==> src/rtl/mips_pkg.sv <==
// Shared MIPS decode constants, field positions and the ID/EX payload.
package mips_pkg;

    localparam int unsigned XLEN    = 32;
    localparam int unsigned REG_AW  = 5;
    localparam int unsigned OPC_W   = 6;
    localparam int unsigned FN_W    = 6;
    localparam int unsigned IMM_W   = 16;

    localparam int unsigned OPC_LSB = 26;
    localparam int unsigned RS_LSB  = 21;
    localparam int unsigned RT_LSB  = 16;
    localparam int unsigned RD_LSB  = 11;
    localparam int unsigned FN_LSB  = 0;

    localparam logic [OPC_W-1:0] OP_RTYPE = 6'h00;
    localparam logic [OPC_W-1:0] OP_ADDI  = 6'h08;
    localparam logic [OPC_W-1:0] OP_SLTI  = 6'h0A;
    localparam logic [OPC_W-1:0] OP_ANDI  = 6'h0C;
    localparam logic [OPC_W-1:0] OP_ORI   = 6'h0D;
    localparam logic [OPC_W-1:0] OP_LUI   = 6'h0F;
    localparam logic [OPC_W-1:0] OP_LW    = 6'h23;
    localparam logic [OPC_W-1:0] OP_SW    = 6'h2B;
    localparam logic [FN_W-1:0]  FN_JR    = 6'h08;

    // Contents of the ID/EX pipeline register (valid bit kept separately).
    typedef struct packed {
        logic [OPC_W-1:0]  opcode;
        logic [FN_W-1:0]   funct;
        logic [REG_AW-1:0] rs;
        logic [REG_AW-1:0] rt;
        logic [REG_AW-1:0] wr_addr;
        logic              mem_read;
        logic              reg_write;
        logic [XLEN-1:0]   operand1;
        logic [XLEN-1:0]   operand2;
        logic [XLEN-1:0]   immediate;
        logic [XLEN-1:0]   pc_plus4;
    } idex_t;

    // True when the opcode/funct pair writes a register (before the $0 guard).
    function automatic logic writes_reg(input logic [OPC_W-1:0] opcode,
                                        input logic [FN_W-1:0]  funct);
        logic wr;
        wr = 1'b0;
        case (opcode)
            OP_RTYPE: wr = (funct != FN_JR);
            OP_ADDI, OP_SLTI, OP_ANDI, OP_ORI, OP_LUI, OP_LW: wr = 1'b1;
            OP_SW:    wr = 1'b0;
            default:  wr = 1'b0;
        endcase
        return wr;
    endfunction

endpackage

==> src/rtl/bypass_mux.sv <==
// WB-to-ID operand bypass for one register read port.
module bypass_mux #(
    parameter int unsigned DATA_WIDTH = 32,
    parameter int unsigned ADDR_WIDTH = 5
) (
    input  logic [ADDR_WIDTH-1:0] read_addr,
    input  logic [DATA_WIDTH-1:0] read_data,
    input  logic                  wb_reg_write,
    input  logic [ADDR_WIDTH-1:0] wb_write_addr,
    input  logic [DATA_WIDTH-1:0] wb_write_data,
    output logic [DATA_WIDTH-1:0] operand_c
);

    // $0 is hard-wired to zero and never takes the bypass.
    always_comb begin
        operand_c = read_data;
        if (read_addr == '0) begin
            operand_c = '0;
        end else if (wb_reg_write && (wb_write_addr == read_addr)) begin
            operand_c = wb_write_data;
        end
    end

endmodule

==> src/rtl/decode_issue_stage.sv <==
// MIPS decode/issue stage: operand fetch, WB bypass, load-use bubble, ID/EX register.
module decode_issue_stage
    import mips_pkg::*;
#(
    parameter int unsigned DATA_WIDTH      = 32,
    parameter int unsigned ADDR_WIDTH      = 5,
    parameter int unsigned STALL_CNT_WIDTH = 16
) (
    input  logic                       clk,
    input  logic                       reset,
    input  logic                       ifidValid,
    input  logic [DATA_WIDTH-1:0]      instruction,
    input  logic [DATA_WIDTH-1:0]      pcPlus4,
    output logic [ADDR_WIDTH-1:0]      readAddress1,
    output logic [ADDR_WIDTH-1:0]      readAddress2,
    input  logic [DATA_WIDTH-1:0]      readData1,
    input  logic [DATA_WIDTH-1:0]      readData2,
    input  logic                       wbRegWrite,
    input  logic [ADDR_WIDTH-1:0]      wbWriteAddress,
    input  logic [DATA_WIDTH-1:0]      wbWriteData,
    input  logic                       flush,
    input  logic                       exReady,
    output logic                       stall,
    output logic                       exValid,
    output logic [DATA_WIDTH-1:0]      exOperand1,
    output logic [DATA_WIDTH-1:0]      exOperand2,
    output logic [DATA_WIDTH-1:0]      exImmediate,
    output logic [DATA_WIDTH-1:0]      exPcPlus4,
    output logic [OPC_W-1:0]           exOpcode,
    output logic [FN_W-1:0]            exFunct,
    output logic [ADDR_WIDTH-1:0]      exRs,
    output logic [ADDR_WIDTH-1:0]      exRt,
    output logic [ADDR_WIDTH-1:0]      exWriteAddress,
    output logic                       exMemRead,
    output logic                       exRegWrite,
    output logic [STALL_CNT_WIDTH-1:0] stallCount
);

    logic [OPC_W-1:0]  opcode;
    logic [FN_W-1:0]   funct;
    logic [REG_AW-1:0] rs;
    logic [REG_AW-1:0] rt;
    logic [REG_AW-1:0] rd;

    logic [DATA_WIDTH-1:0] operand1_c;
    logic [DATA_WIDTH-1:0] operand2_c;
    logic                  load_use_c;
    idex_t                 dec_c;

    idex_t                      idex_q, idex_d;
    logic                       valid_q, valid_d;
    logic [STALL_CNT_WIDTH-1:0] stall_cnt_q, stall_cnt_d;

    assign opcode = instruction[OPC_LSB +: OPC_W];
    assign funct  = instruction[FN_LSB +: FN_W];
    assign rs     = instruction[RS_LSB +: REG_AW];
    assign rt     = instruction[RT_LSB +: REG_AW];
    assign rd     = instruction[RD_LSB +: REG_AW];

    assign readAddress1 = rs;
    assign readAddress2 = rt;

    bypass_mux #(.DATA_WIDTH(DATA_WIDTH), .ADDR_WIDTH(ADDR_WIDTH)) u_bypass_rs (
        .read_addr     (rs),
        .read_data     (readData1),
        .wb_reg_write  (wbRegWrite),
        .wb_write_addr (wbWriteAddress),
        .wb_write_data (wbWriteData),
        .operand_c     (operand1_c)
    );

    bypass_mux #(.DATA_WIDTH(DATA_WIDTH), .ADDR_WIDTH(ADDR_WIDTH)) u_bypass_rt (
        .read_addr     (rt),
        .read_data     (readData2),
        .wb_reg_write  (wbRegWrite),
        .wb_write_addr (wbWriteAddress),
        .wb_write_data (wbWriteData),
        .operand_c     (operand2_c)
    );

    // Decode the IF/ID instruction into the ID/EX payload.
    always_comb begin
        dec_c           = '0;
        dec_c.opcode    = opcode;
        dec_c.funct     = funct;
        dec_c.rs        = rs;
        dec_c.rt        = rt;
        dec_c.wr_addr   = (opcode == OP_RTYPE) ? rd : rt;
        dec_c.mem_read  = (opcode == OP_LW);
        dec_c.reg_write = writes_reg(opcode, funct) && (dec_c.wr_addr != '0);
        dec_c.operand1  = operand1_c;
        dec_c.operand2  = operand2_c;
        dec_c.immediate = {{(XLEN - IMM_W){instruction[IMM_W-1]}}, instruction[IMM_W-1:0]};
        dec_c.pc_plus4  = pcPlus4;
    end

    // Load in EX whose destination feeds this instruction; rt compared for every opcode.
    assign load_use_c = valid_q && idex_q.mem_read && (idex_q.wr_addr != '0) &&
                        ((idex_q.wr_addr == rs) || (idex_q.wr_addr == rt));

    assign stall = !flush && (!exReady || (ifidValid && load_use_c));

    // Next ID/EX contents by priority: flush, backpressure hold, bubble, advance.
    always_comb begin
        idex_d      = idex_q;
        valid_d     = valid_q;
        stall_cnt_d = stall_cnt_q;
        if (flush) begin
            valid_d = 1'b0;
        end else if (!exReady) begin
            valid_d = valid_q;
        end else if (ifidValid && load_use_c) begin
            valid_d = 1'b0;
        end else begin
            idex_d  = dec_c;
            valid_d = ifidValid;
        end
        if (stall && (stall_cnt_q != '1)) begin
            stall_cnt_d = stall_cnt_q + STALL_CNT_WIDTH'(1);
        end
    end

    // ID/EX register and stall counter.
    always_ff @(posedge clk or posedge reset) begin
        if (reset) begin
            idex_q      <= '0;
            valid_q     <= 1'b0;
            stall_cnt_q <= '0;
        end else begin
            idex_q      <= idex_d;
            valid_q     <= valid_d;
            stall_cnt_q <= stall_cnt_d;
        end
    end

    assign exValid        = valid_q;
    assign exOperand1     = idex_q.operand1;
    assign exOperand2     = idex_q.operand2;
    assign exImmediate    = idex_q.immediate;
    assign exPcPlus4      = idex_q.pc_plus4;
    assign exOpcode       = idex_q.opcode;
    assign exFunct        = idex_q.funct;
    assign exRs           = idex_q.rs;
    assign exRt           = idex_q.rt;
    assign exWriteAddress = idex_q.wr_addr;
    assign exMemRead      = idex_q.mem_read;
    assign exRegWrite     = idex_q.reg_write;
    assign stallCount     = stall_cnt_q;

endmodule

==> config.mk <==
export PLATFORM = ihp-sg13g2
export DESIGN_NAME = decode_issue_stage
export DESIGN_NICKNAME = d
export VERILOG_FILES = /design/src/rtl/mips_pkg.sv /design/src/rtl/bypass_mux.sv /design/src/rtl/decode_issue_stage.sv
export SDC_FILE = /design/constraint.sdc
export NUM_CORES = 1
export LEC_CHECK = 0
export BUFFER_PORTS_ARGS = -buffer_cell sg13g2_buf_4
export CAP_MARGIN = 10
export CORE_UTILIZATION = 48
export DETAILED_ROUTE_END_ITERATION = 12
export GPL_TIMING_DRIVEN = 0
export PLACE_DENSITY_LB_ADDON = 0.08
export SYNTH_ARGS = -nofsm -noshare
export SYNTH_HDL_FRONTEND = slang
export SYNTH_SLANG_ARGS = --single-unit
==> constraint.sdc <==
create_clock -name clk -period 6.9 [get_ports clk]
set_input_delay 0.345 -clock clk [delete_from_list [all_inputs] [get_ports clk]]
set_output_delay 0.345 -clock clk [all_outputs]
set_load 0.01 [all_outputs]
# Word-level counts from Yosys, hierarchy flattened
# Index checks and enable logic that the tools add are counted.
[totals] n_memories=0 regBits=158 ramBits=0 rom_bits=0 output_inout_bits=185 word_cells=58 inputBits=171 latchBits=0
[op_classes] n_eq_ne=12 order_cmp=0 shifts=0 n_addsub=1 mul=0 muxes=9 n_bitwise=2 reduce_logical=21 div=0
[ops] op="$mux W32" count=4
[ops] op="$eq A6 B4 Y1 const B" count=5
[ops] op="$eq A5 B5 Y1" count=4
[ops] op="$add A16 B1 Y16 const B" count=1
[ops] op="$ne A16 B16 Y1 const B" count=1
[ops] op="$logic_not A5 Y1" count=2
[ops] op="$reduce_bool A5 Y1" count=2
[ops] op="$logic_and A1 B1 Y1" count=9
[ops] op="$eq A6 B6 Y1 const B" count=1
[ops] op="$logic_not A6 Y1" count=1
[ops] op="$ne A6 B4 Y1 const B" count=1
[ops] op="$reduce_or A6 Y1" count=1
[ops] op="$mux W5" count=1
[ops] op="$mux W1" count=3
[ops] op="$reduce_and A3 Y1" count=1
[ops] op="$logic_not A1 Y1" count=2
[ops] op="$logic_or A1 B1 Y1" count=2
[ops] op="$not A1 Y1" count=2
[ops] op="$pmux W1 S2" count=1
[ops] op="$reduce_bool A2 Y1" count=1

# Logic depth before layout (Yosys ltp)
[depth] word_depth=7 depth_mapped=9 ltp_nobuf=6

# Hierarchy
# Synthesis repeated with hierarchy kept, for this count alone.
[unflattened] hier_cells=695 area_unflattened_um2=14143.2
[by_module_without_submodules] mod="decode_issue_stage" instances=1 cells_per_inst=447 seq_area_each_um2=7446.3 area_per_inst_um2=11864.3
[by_module_without_submodules] mod="bypass_mux" instances=2 cells_per_inst=124 seq_area_each_um2=0.0 area_per_inst_um2=1139.4

# Least setup slack after synthesis
# Ideal clock, no wire load.
[synth_timing] kind="input-to-output" startpoint="in instruction[21]" endpoint="out stall" cell_stages=7 t_required_ns=6.555 t_arrival_ns=1.121 n_path_buf=2 slack_ns=5.434 path_cell_list="xor2_1 > nor3_1 > a22oi_1 > o21ai_1 > buf_4 > buf_4 > and2_1"
[synth_via] elab_chain_cells=6
[synth_lines] element="start: declaration" line_no="decode_issue_stage.sv:12" rtl="input logic [DATA_WIDTH-1:0] instruction,"
[synth_lines] element="$eq A5 B5 Y1" line_no="decode_issue_stage.sv:99" rtl="((idex_q.wr_addr == rs) || (idex_q.wr_addr == rt));"
[synth_lines] element="$logic_or A1 B1 Y1" line_no="decode_issue_stage.sv:99"
[synth_lines] element="$logic_and A1 B1 Y1" line_no="decode_issue_stage.sv:98" rtl="assign load_use_c = valid_q && idex_q.mem_read && (idex_q.wr_addr != '0) &&"
[synth_lines] element="$logic_and A1 B1 Y1" line_no="decode_issue_stage.sv:101" rtl="assign stall = !flush && (!exReady || (ifidValid && load_use_c));"
[synth_lines] element="$logic_or A1 B1 Y1" line_no="decode_issue_stage.sv:101"
[synth_lines] element="$logic_and A1 B1 Y1" line_no="decode_issue_stage.sv:101"
[synth_lines] element="end: declaration" line_no="decode_issue_stage.sv:23" rtl="output logic stall,"
# Every way passes these cells.

# Worst setup path after layout
[layout_timing] startpoint="reg idex_q (netlist bit exWriteAddress[0])" endpoint="out stall"
[layout_via] elab_chain_cells=6 word_cells_on_any_way=9 classes_between="eq/ne (2); reduce/logical (7)"
[layout_lines] element="start: declaration" line_no="decode_issue_stage.sv:50" rtl="idex_t idex_q, idex_d;"
[layout_lines] element="start signal: assignment" line_no="decode_issue_stage.sv:130" rtl="idex_q <= idex_d;"
[layout_lines] element="$eq A5 B5 Y1 / $reduce_bool A5 Y1 (equally long branches)" line_no="decode_issue_stage.sv:99, decode_issue_stage.sv:98"
[layout_lines] element="$logic_or A1 B1 Y1 / $logic_and A1 B1 Y1 (equally long branches)" line_no="decode_issue_stage.sv:99, decode_issue_stage.sv:98"
[layout_lines] element="$logic_and A1 B1 Y1 (*)" line_no="decode_issue_stage.sv:98"
[layout_lines] element="$logic_and A1 B1 Y1 (*)" line_no="decode_issue_stage.sv:101"
[layout_lines] element="$logic_or A1 B1 Y1 (*)" line_no="decode_issue_stage.sv:101"
[layout_lines] element="$logic_and A1 B1 Y1 (*)" line_no="decode_issue_stage.sv:101"
# Every way passes the cells marked *; elsewhere a longest branch is shown, timed or not.

==> metrics.md <==
| Metric | Value |
|---|---|
| Tot Pwr | `2830 uW` |
| Later-pin clock latency in the skew report | `370 ps` |
| Status | `complete, but fails checks` |
| Area added between synthesis and finish | `52.9%` |
| Period utilization | `33.0%` |
| Total Wirelength | `approximately 37000 um` |
| Avg WL per Cell | `31.7 um` |
| Synth top area share | `55.0%` |
| Setup TNS | `0 ps` |
| Synth warn | `1` |
| Pre-antenna DRT Iters | `4` |
| Leakage power | `0.661 uW` |
| Post-route ant nets | `0` |
| Remaining DRCs | `0` |
| Xor-xnor portion of the synthesized cell area | `3.32%` |
| Io pins | `between 300 and 400` |
| Clock root buffer | `buf_8` |
| Top post-synthesis cells by count | `152 x dfrbpq_1, 139 x nand2_1, 138 x mux2_1` |
| DR iter-0 viols | `195` |
| Min-delay src | `pcPlus4[13]` |
| Mux contribution to synthesized area | `18.5%` |
| First-pass GRT wire length | `54600 um` |
| Most common cell in the netlist | `dfrbpq_1` |
| Post-Syn Area | `between 10000 and 15000 um2` |
| R2R depth | `10` |
| Simple-gate area share of the yosys netlist | `11.9%` |
| Yosys reg bits | `152` |
| Final hold vios | `0` |
| FP Rows | `44` |
| Post_cts resized | `0` |
| Overall routing resource usage | `11.9%` |
| Die height | `203 um` |
| Metal3 wire len | `between 15000 and 20000 um` |
| Least-Margin Pin Slew | `331 ps` |
| Sequential fraction of the synthesis area | `55.0%` |
| Synth area leaders | `dfrbpq_1 55%, mux2_1 18%, nand2_1 7.5%` |
| Syn Nets | `851` |
| RSZ-0062 raised after global routing | `no` |
| Num Clock Sinks | `~150` |
| Metal2 wire length | `about 19000 um` |
| Placed cells | `around 1100` |
| Fmax achieved | `0.440 GHz` |
| Fin Clk Skew | `5.74 ps` |
| CP Launch Point | `exWriteAddress[0]$_DFFE_PP0P_` |
| Post-CTS Setup Bufs | `0` |
| Crit. End Element | `output pin` |
| Maximum clock insertion buffer count | `3` |
| TritonCTS clock tree | `built` |
| Peak supply drop | `around 2.0 mV` |
| Die area | `41200 um2` |
| Crit-path max FO | `8` |
| Fin cells | `~1200` |
| Core Box Area | `27900 um2` |
| Grt ovf | `0` |
| Worst-path clk slew | `30 ps` |
| Worst R2R Start | `exWriteAddress[0]$_DFFE_PP0P_` |
| Synth Instances | `680` |
| Final Worst Setup Slack | `approximately 4600 ps` |
| Crit Path Class | `reg2out` |
| R2r setup slk | `4950 ps` |
| Vias per inst | `5.57` |
| Most area-hungry cell type in the Yosys netlist | `dfrbpq_1` |
| Largest family of logic cells by synthesized area | `multiplexers` |
| Nets@finish | `1321` |
| Setup-failing EPs final | `0` |
| Largest net degree at the start of global routing | `17` |
| Dpl ws | `4750 ps` |
| Antenna violations before repair | `0` |
| Reg2reg end | `exPcPlus4[3]$_DFFE_PP0P_` |
| Failing checks | `max-fanout violations` |
| Compound-Gate Fraction of Synth Area | `5.43%` |
| Num CTS Buffers | `49` |
| PwrDens | `137 nW/um2` |
| Pins over their fanout limit | `1` |
| Die width | `203 um` |
| Tap cells | `0` |
| Final slew viol count | `0` |
| Hold Path End | `exPcPlus4[13]$_DFFE_PP0P_` |
| H-tree depth | `5` |
| CTS Hold Bufs | `0` |
| Cells on Worst Hold Path | `2` |
| Max-cap violations | `0` |
| Share of cells above drive strength 1 | `37.9%` |
| Main synth FF type | `dfrbpq_1` |
| Synth cell types | `27` |
| Min-Delay Path Class | `in2reg` |
| Relative slew slack | `86.8%` |
| Final GP Congestion | `0.596` |
| CP startpoint kind | `flop` |
| Avg Synthesized Cell Area | `19.9 um2` |
| Vias | `6434` |
| # fillers | `approximately 1200` |
| DPL Wire Length | `30400 um` |
| Metal4 wire length | `roughly 1000 um` |
| PortBufs | `354` |
| Vias in the first global route | `7160` |
| Initial Util | `48.6%` |
| Diode count | `0` |
| Critical Path RT | `6550 ps` |
| Final min period | `between 2000 and 2500 ps` |
| Worst EP arrival | `between 1500 and 2000 ps` |
-- cell families after synthesis --
logic type	Yosys count
buffers and inverters	80
xor gates and xnor gates	31
muxes	138
AOI/OAI and AO/OA	80
and+or+nand+nor	199
DFF	152
-- cells in the final DEF, fill, tap and decap left out, types with 5 or more instances in the layout --
master / n
nor4_1: 7
buf_1: 107
inv_1: 13
nand2b_1: 5
xor2_1: 18
buf_16: 16
dfrbpq_1: 152
a21oi_1: 5
buf_4: 365
nand2_1: 139
xnor2_1: 13
and2_1: 6
nand3_1: 8
nor3_1: 7
buf_2: 15
mux2_1: 138
buf_8: 40
nand4_1: 9
o21ai_1: 71
nor2_1: 7
-- critical path: stages (launching register included) --
cell	delay [ps]
dfrbpq_1	220
xor2_1	120
nor3_1	130
a22oi_1	140
o21ai_1	130
buf_4	130
buf_1	170
buf_4	150
buf_1	150
and2_1	130
buf_4	90
-- sequential cells by signal, summed over array words and instances, names as in the netlist --
| name | flops |
|---|---|
| exFunct | 5 |
| exImmediate | 11 |
| exMemRead | 1 |
| exOpcode | 6 |
| exOperand1 | 32 |
| exOperand2 | 32 |
| exPcPlus4 | 32 |
| exRegWrite | 1 |
| exRs | 5 |
| exRt | 5 |
| exValid | 1 |
| exWriteAddress | 5 |
| stallCount | 16 |
-- per-layer routing --
| metal | vias up | track usage [%] | share of wire (%) |
|---|---|---|---|
| Metal4 | 0 | 0.606 | 2.8 |
| Metal5 | - | 0 | 0 |
| Metal3 | 76 | 19.5 | 46 |
| Metal2 | 2977 | 28.4 | 51 |
| Metal1 | 3381 | - | - |
-- how the worst max path moves through the flow --
stage	to	slack, ps	cells past startpoint
final	stall	4630	10
after detailed placement	exPcPlus4[3]$_DFFE_PP0P_	4750	11
after CTS	stall	4620	10
after global placement	stallCount[8]$_DFFE_PP0P_	2640	2
after floorplan	exFunct[0]$_DFFE_PP0P_	3760	1
after global routing	stall	4490	10
-- stage by stage --
stage / area, um2 / util, % / hold WS (ps)
floorplan: 13500 / - / 287
global placement: 18700 / 67.0 / 273
detailed placement: 19100 / 68.7 / 278
CTS: 20700 / 74.3 / 141
global route: 20700 / 74.3 / 135
finish: 20700 / 74.3 / 169
-- report_power, final --
| part | total (uW) | internal, uW | switching (uW) |
|---|---|---|---|
| clock network | 996 | 690 | 306 |
| registers | 1390 | 1330 | 53.4 |
| logic | 442 | 269 | 173 |
| total | 2830 | 2290 | 532 |
-- cell type report --
class                      count  area [um2]  area share (%)
timing repair buffer         419        5610            27.1
clock inverter                 8        43.5           0.210
inverter                       5        27.2           0.132
clock buffer                  49        1500            7.27
multi-input combinational    448        5300            25.6
buffer                        75         766            3.70
sequential                   152        7450            36.0
No activity file was read; power rests on OpenSTA's default activity.
